===== src/rtl/keypad_matrix_scanner.sv =====
// keypad_matrix_scanner: 4x3 key matrix scanner with frame debounce, press event and multi-key flag
module keypad_matrix_scanner #(
    parameter int SCAN_DIV       = 1000,
    parameter int DEBOUNCE_SCANS = 4
) (
    input  logic        clk,
    input  logic        rst,
    output logic [2:0]  key_col,
    input  logic [3:0]  key_row,
    output logic [11:0] button_sw,
    output logic        key_valid,
    output logic [3:0]  key_code,
    output logic        multi_key
);
    localparam int DW = $clog2(SCAN_DIV);
    localparam int RW = $clog2(DEBOUNCE_SCANS + 1);
    localparam logic [DW-1:0] DWELL_LAST = DW'(SCAN_DIV - 1);
    localparam logic [RW-1:0] RUN_MAX = RW'(DEBOUNCE_SCANS);
    logic [3:0]    row_meta, row_sync, part0, part1, index;
    logic [DW-1:0] dwell;
    logic [1:0]    col;
    logic [11:0]   frame, prev_frame;
    logic [RW-1:0] run, run_next;
    logic          sample, frame_done, update, multi, single, press;
    assign sample     = dwell == DWELL_LAST;
    assign frame_done = sample && col == 2'd2;
    assign key_col    = ~(3'b001 << col);
    always_comb begin
        frame = '0;
        index = '0;
        for (int r = 0; r < 4; r++) begin
            frame[r*3]   = part0[r];
            frame[r*3+1] = part1[r];
            frame[r*3+2] = ~row_sync[r];
        end
        for (int i = 0; i < 12; i++) index = frame[i] ? 4'(i) : index;
    end
    assign run_next = frame != prev_frame ? RW'(1) : run == RUN_MAX ? run : run + 1'b1;
    assign update   = frame_done && run_next == RUN_MAX && frame != button_sw;
    assign multi    = |(frame & (frame - 12'd1));
    assign single   = |frame && !multi;
    // a press needs the lone set bit to be newly set, so 2->1 key transitions stay silent
    assign press    = update && single && |(frame & ~button_sw);
    always_ff @(posedge clk) begin
        if (rst) begin
            row_meta   <= 4'hf;
            row_sync   <= 4'hf;
            dwell      <= '0;
            col        <= '0;
            part0      <= '0;
            part1      <= '0;
            prev_frame <= '0;
            run        <= '0;
            button_sw  <= '0;
            key_valid  <= 1'b0;
            key_code   <= '0;
            multi_key  <= 1'b0;
        end else begin
            row_meta  <= key_row;
            row_sync  <= row_meta;
            dwell     <= sample ? '0 : dwell + 1'b1;
            key_valid <= press;
            if (sample) col <= col == 2'd2 ? 2'd0 : col + 2'd1;
            if (sample && col == 2'd0) part0 <= ~row_sync;
            if (sample && col == 2'd1) part1 <= ~row_sync;
            if (frame_done) begin
                run        <= run_next;
                prev_frame <= frame;
            end
            if (update) begin
                button_sw <= frame;
                multi_key <= multi;
            end
            if (press) key_code <= index;
        end
    end
endmodule


===== config.mk =====
export PLATFORM = ihp-sg13g2
export DESIGN_NAME = keypad_matrix_scanner
export DESIGN_NICKNAME = d
export VERILOG_FILES = /design/src/rtl/keypad_matrix_scanner.sv
export SDC_FILE = /design/constraint.sdc
export NUM_CORES = 1
export LEC_CHECK = 0
export BUFFER_PORTS_ARGS = -buffer_cell sg13g2_buf_2
export CELL_PAD_IN_SITES_DETAIL_PLACEMENT = 1
export CELL_PAD_IN_SITES_GLOBAL_PLACEMENT = 2
export CORE_MARGIN = 35
export CORE_UTILIZATION = 35
export DETAILED_ROUTE_END_ITERATION = 6
export PLACE_DENSITY_LB_ADDON = 0.08
export REMOVE_ABC_BUFFERS = 1
export SETUP_SLACK_MARGIN = 0.15
export SLEW_MARGIN = 30
export SYNTH_ARGS = -nofsm -noshare
export SYNTH_HDL_FRONTEND = slang
export SYNTH_SLANG_ARGS = --single-unit

===== constraint.sdc =====
create_clock -name clk -period 2 [get_ports clk]
set_input_delay 0.6 -clock clk [delete_from_list [all_inputs] [get_ports clk]]
set_output_delay 0.6 -clock clk [all_outputs]
set_load 0.05 [all_outputs]

==> results.yml, run 1 <==
cts:
  ctsHoldBuffers: 0
  cts_tree: "done"
  cts_setup_buffers: 0
  root_buffer: "buf_4"
  clock-sinks: 61
  htree_levels: 4
  cts.clk_slew.worst_paths_ps: 30
  clk_latency_ps: 330
  cts_buffers: 17
  cts_resized: 0
  cts.path.max_buffers: 2
status:
  violations: "max-fanout violations"
  status: "finished, violations left"
critical_path:
  end_kind: "flip-flop"
  arrival_ps: 1880
  path_class: "flip-flop to flip-flop"
  crit_required_ps: 2210
  cp-start-kind: "flip-flop"
  cp_max_fo: 8
detailed_routing:
  drc: 0
  wl_um: 12700
  avgRoutedWirePerCell_um: 26.2
  dr.first_iter.drc_count: 93
  dr.pass1.iters: 4
  ant_nets: 0
  via_per_inst: 5.61
  num_vias: 2725
sta:
  grt_setup_unrepaired: "false"
  tns_ps: 0
  fmax_mhz: 598
  slew_headroom: 0.870
  fanout_violations: 1
  finalCriticalPeriod_ps: 1670
  whs_ps: 286
  setup_viol: 0
  slew_violations: 0
  hold_violations: 0
  period_share: 0.836
  clock_skew_ps: 9.43
  worst_pin_slew_ps: 327
floorplanning:
  die_w_um: 199
  core-area_um2: 16100
  n_tap_cell: 0
  die_area_um2: 39700
  initial_core_util: 0.363
  die_h_um: 199
  num_rows: 33
  io_pins: 27
synthesis:
  syn_area_per_cell_um2: 15.7
  synth_top_area_cell: "dfrbpq_1"
  ys_seq_elements: 61
  ys_seq_area_frac: 0.511
  yosys.area.top_type_share: 0.511
  synthTopCellsByArea: "dfrbpq_1 (51%), a21oi_1 (6.5%), nor2_1 (5.8%), nand2_1 (3.8%), o21ai_1 (3.6%)"
  yosysMostFrequentCell: "dfrbpq_1"
  synth_warnings: 1
  ys.flop_type: "dfrbpq_1"
  yosysUniqueCellTypes: 28
  synth_area_um2: 5850
  synthCells: 373
  synthTopCellsByCount: "dfrbpq_1 (61), nor2_1 (47), a21oi_1 (42)"
final_layout:
  nets: 491
  layout-drive-gt1-share: 0.0967
  diodes: 0
  fillers: 1158
  synthToLayoutAreaGrowth_pct: 19.4
min_path:
  hold_path_class: "flip-flop to flip-flop"
place:
  gp_congestion: 0.486
  portBuffers: 26
  dp_hpwl_um: 10100
global_route:
  track_usage: 0.0454
  grt_pass1_vias: 3054
  antenna_found_initial: 0
  grt-ovfl-total: 0
  grt_pass1_wl_um: 20300
  grt_max_degree: 17
power:
  peakVddDrop_uv: 4190
  p_per_area_nw_per_um2: 387
  p_leak_nw: 555
run:
  drv_cap: 0
[worst max-delay path: stages, from the launching register on]
cell and delay (ps):
dfrbpq_1 280, xnor2_1 140, nor4_1 240, and3_1 200
nand4_1 260, buf_1 220, o21ai_1 130, a21oi_1 80
[cells in the final DEF (no fill, tap or decap)]
cell / count
and2_1: 2
nand2b_1: 10
dfrbpq_1: 61
nand3_1: 16
buf_2: 27
xor2_1: 13
nand3b_1: 5
buf_8: 16
tiehi: 61
nor4_1: 11
a22oi_1: 9
nor2b_1: 13
or2_1: 14
a21oi_1: 42
xnor2_1: 8
nor2_1: 47
nand4_1: 5
buf_4: 2
nor4_2: 2
inv_1: 17
o21ai_1: 23
nand2_1: 31
buf_1: 31
and3_1: 2
a221oi_1: 1
or3_1: 2
and4_1: 1
mux2_1: 4
or4_1: 1
nor3_1: 9
[power breakdown]
part           switching, W  internal, W
combinational     0.0000603    0.0000274
clock              0.000357     0.000606
sequential       0.00000732      0.00165
total              0.000424      0.00228
[final timing paths]
path                               end  cells after the start  slack, ps                    from
min             row_sync[1]$_SDFF_PP1_                      1        290  row_meta[1]$_SDFF_PP1_
min reg2reg     row_sync[1]$_SDFF_PP1_                      1        290  row_meta[1]$_SDFF_PP1_
max reg2reg  button_sw[1]$_SDFFE_PP0P_                      7        330  row_sync[2]$_SDFF_PP1_
max          button_sw[1]$_SDFFE_PP0P_                      7        330  row_sync[2]$_SDFF_PP1_
[logic make-up after synthesis]
kind of cell / count (synthesis) / share of synthesized area
and+or+nand+nor: 171 / 0.258
AOI/OAI and AO/OA: 75 / 0.120
DFF: 61 / 0.511
buffers and inverters: 40 / 0.0456
xor gates and xnor gates: 21 / 0.0521
muxes: 4 / 0.0124
other: 1 / 0.00124
[per-layer routing]
| metal | wire [µm] | share of wire | vias up | global-route usage |
|---|---|---|---|---|
| Metal1 | - | - | 1479 | - |
| Metal2 | 6680 | 0.52 | 1230 | 0.105 |
| Metal3 | 6000 | 0.47 | 16 | 0.0793 |
| Metal4 | 42 | 0.0033 | 0 | 0 |
| Metal5 | 0 | 0 | - | 0 |
[cell type report]
cell class	instances	area (µm²)	area share
flip-flops and latches	61	2990	0.428
multi-input cells	271	2590	0.370
repair buffers	59	484	0.0693
tie cells	61	443	0.0634
clock buffers	17	392	0.0561
inverters	14	76.2	0.0109
clock inverters	3	16.3	0.00234
[per-stage QoR]
step	util	total power (W)	std cells	cell area (µm²)	setup slack [ps]
2_1_floorplan	-	0.00172	407	6090	249
3_3_place_gp	0.408	0.00176	466	6580	256
3_5_place_dp	0.408	0.00176	466	6580	328
4_1_cts	0.434	0.00273	486	6990	316
5_1_grt	0.434	0.00280	486	6990	164
6_report	0.434	0.00271	486	6990	328
[registers in the layout, summed over array words and instances (netlist names), 3 cells and up]
name / flops
part0: 4
key_code: 4
dwell: 10
row_sync: 4
run: 3
button_sw: 12
prev_frame: 12
row_meta: 4
part1: 4
(Power assumes the default switching activity.)
==> run 2, diff against run 1 <==
--- a/config.mk
+++ b/config.mk
@@ -5,6 +5,7 @@
 export SDC_FILE = /design/constraint.sdc
 export NUM_CORES = 1
 export LEC_CHECK = 0
+export ABC_AREA = 1
 export BUFFER_PORTS_ARGS = -buffer_cell sg13g2_buf_2
 export CELL_PAD_IN_SITES_DETAIL_PLACEMENT = 1
 export CELL_PAD_IN_SITES_GLOBAL_PLACEMENT = 2
==> constraint.sdc (replaced) <==
create_clock -name clk -period 1.6 [get_ports clk]
set_input_delay 0.48 -clock clk [delete_from_list [all_inputs] [get_ports clk]]
set_output_delay 0.48 -clock clk [all_outputs]
set_load 0.05 [all_outputs]
==> run 2 against run 1 <==
Compared with the run above:
- the flow still finishes with violations (max-fanout violations)
- worst setup slack worse by 170 ps
- total power is 27% higher
- worst hold slack worse by 18 ps
- fmax increased by 16%
- utilization rose by 3.0 points
- non-clock buffer count up 37
- via count up 17%
- final cell count up 24%
- critical path depth rose by 3
- clock skew barely moved
- highest routed layer unchanged
==> results.yml, run 2 <==
detailed_routing:
  wl_um: 15000
  dr.pass1.iters: 4
  ant_nets: 0
  avgRoutedWirePerCell_um: 24.8
  num_vias: 3200
  drc: 0
  dr.first_iter.drc_count: 107
  via_per_inst: 5.29
power:
  p_clk_frac: 0.361
  switching_share: 0.165
  seq_power_share: 0.603
  p_per_area_nw_per_um2: 433
  combPwrFrac: 0.036
  p_leak_nw: 555
  switching_power_w: 0.000567
  p_int_w: 0.00286
  peakVddDrop_uv: 4980
synthesis:
  synth_warnings: 1
  yosys.area.top_type_share: 0.480
  ys_seq_elements: 61
  ys_seq_area_frac: 0.480
  syn_area_per_cell_um2: 14.1
  synth_area_um2: 6220
  synth_top_area_cell: "dfrbpq_1"
  synthTopCellsByArea: "dfrbpq_1 (48%), nand2_1 (10%), nor2_1 (7.7%), o21ai_1 (5.2%), a21oi_1 (4.4%)"
  yosysMostFrequentCell: "nand2_1"
  ys.flop_type: "dfrbpq_1"
  yosysUniqueCellTypes: 30
  synthTopCellsByCount: "nand2_1 (90), nor2_1 (66), dfrbpq_1 (61)"
  synthCells: 442
critical_path:
  cp_max_fo: 7
  path_cells: "xor2_1 -> nand2_1 -> nor2_2 -> nand2_2 -> nor3_2 -> inv_2 -> nor2_2 -> nand2_2 -> nand2b_1 -> nor2b_2"
  regToRegSetupSlack_ps: 150
  arrival_ps: 1660
  crit_required_ps: 1810
  cp_slowest_cell: "dfrbpq_2"
  end_kind: "flip-flop"
  cp-start-kind: "flip-flop"
  cpPeakStageDelay_ps: 250
  reg2reg_depth: 10
  path_class: "flip-flop to flip-flop"
cts:
  clk_latency_ps: 340
  root_buffer: "buf_4"
  htree_levels: 4
  ctsHoldBuffers: 0
  clock-sinks: 61
  cts_tree: "done"
  cts_buffers: 17
  cts.clk_slew.worst_paths_ps: 30
  cts.path.max_buffers: 2
global_route:
  track_usage: 0.0488
  grt_pass1_vias: 3383
  grt_util_metal2: 0.116
  grt-ovfl-total: 0
  grt_pass1_wl_um: 22800
  metal4_usage: 0.000728
  metal3_usage: 0.0818
  antenna_found_initial: 0
  grt_max_degree: 17
  top_usage_layer: "Metal2"
place:
  portBuffers: 26
  dp_hpwl_um: 11700
  dpl_cell_area_um2: 7070
  gp_congestion: 0.488
min_path:
  hold_path_class: "flip-flop to flip-flop"
  min_path_cells: 1
floorplanning:
  core-area_um2: 17100
  initial_core_util: 0.364
  io_pins: 27
  die_area_um2: 41300
  die_h_um: 203
  n_tap_cell: 0
  die_w_um: 203
  num_rows: 34
status:
  status: "finished, violations left"
  violations: "max-fanout violations"
sta:
  slew_violations: 0
  fmax_mhz: 691
  whs_ps: 268
  clock_skew_ps: 9.22
  finalCriticalPeriod_ps: 1450
  grt_setup_unrepaired: "true"
  worst_pin_slew_ps: 245
  hold_violations: 0
  tns_ps: 0
  slew_headroom: 0.902
  setup_viol: 0
  fanout_violations: 1
  period_share: 0.904
final_layout:
  layout-drive-gt1-share: 0.223
  nets: 610
  layout_common_cells: "nand2_1 (79), tiehi (61), nor2_1 (57)"
  diodes: 0
  fin_area_um2: 7930
  synthToLayoutAreaGrowth_pct: 27.5
  reg.largest.list: "button_sw (12), prev_frame (12), dwell (10)"
  final_common_cell: "nand2_1"
run:
  drv_cap: 0
run 2: metal layers:
metal | vias up | routed length [µm]
Metal5 | - | 0
Metal4 | 0 | 260
Metal2 | 1448 | 8040
Metal1 | 1719 | -
Metal3 | 33 | 6670
run 2: worst max-delay path: cells and delay by family (launching register included):
| kind | cells | cell delay (ps) |
|---|---|---|
| xor gates and xnor gates | 1 | 170 |
| buffers and inverters | 1 | 60 |
| and+or+nand+nor | 8 | 850 |
| DFF | 1 | 250 |
run 2: final timing paths:
path | start | endpoint
worst max-delay path | row_sync[1]$_SDFF_PP1_ | key_code[0]$_SDFFE_PP0P_
worst min-delay path | dwell[0]$_SDFF_PP0_ | dwell[0]$_SDFF_PP0_
worst max register to register | row_sync[1]$_SDFF_PP1_ | key_code[0]$_SDFFE_PP0P_
worst min register to register | dwell[0]$_SDFF_PP0_ | dwell[0]$_SDFF_PP0_
run 2: metrics by stage:
stage	total power (W)	cells	util	worst slack, ps
2_1_floorplan	0.00216	489	-	242
3_3_place_gp	0.00219	559	0.414	-62.5
3_5_place_dp	0.00219	559	0.414	-98.4
4_1_cts	0.00345	588	0.446	147
5_1_grt	0.00355	605	0.464	55.8
6_report	0.00343	605	0.464	154
run 2: repair_timing:
| item | 4_1_cts | 5_1_grt |
|---|---|---|
| gates resized for setup | 19 | 41 |
| setup buffers | 9 | 17 |
| setup endpoints to repair | 18 | 27 |
| pin swaps | 7 | 20 |
| endpoints found under the hold margin | 0 | 0 |
run 2: logic make-up after synthesis:
kind of cell | after synthesis | synth area share
flip-flops | 61 | 0.480
buffers and inverters | 62 | 0.0758
AND/OR/NAND/NOR | 237 | 0.312
AO/OA/AOI/OAI | 67 | 0.0985
XOR/XNOR | 14 | 0.0327
other | 1 | 0.00117
run 2: final cells by class:
| type | instances | area (µm²) |
|---|---|---|
| clock buffers | 17 | 392 |
| clock inverters | 3 | 16.3 |
| fillers | 1248 | 9160 |
| inverters | 49 | 301 |
| multi-input cells | 318 | 2870 |
| flip-flops and latches | 61 | 3020 |
| tie cells | 61 | 443 |
| repair buffers | 96 | 898 |
run 2: power groups by stage:
stage	Clock, W	Combinational (W)	Sequential, W
3_5_place_dp	0	0.000107	0.00209
4_1_cts	0.00127	0.000110	0.00207
3_3_place_gp	0	0.000106	0.00209
6_report	0.00124	0.000123	0.00207
2_1_floorplan	0	0.0000706	0.00209
5_1_grt	0.00134	0.000139	0.00207
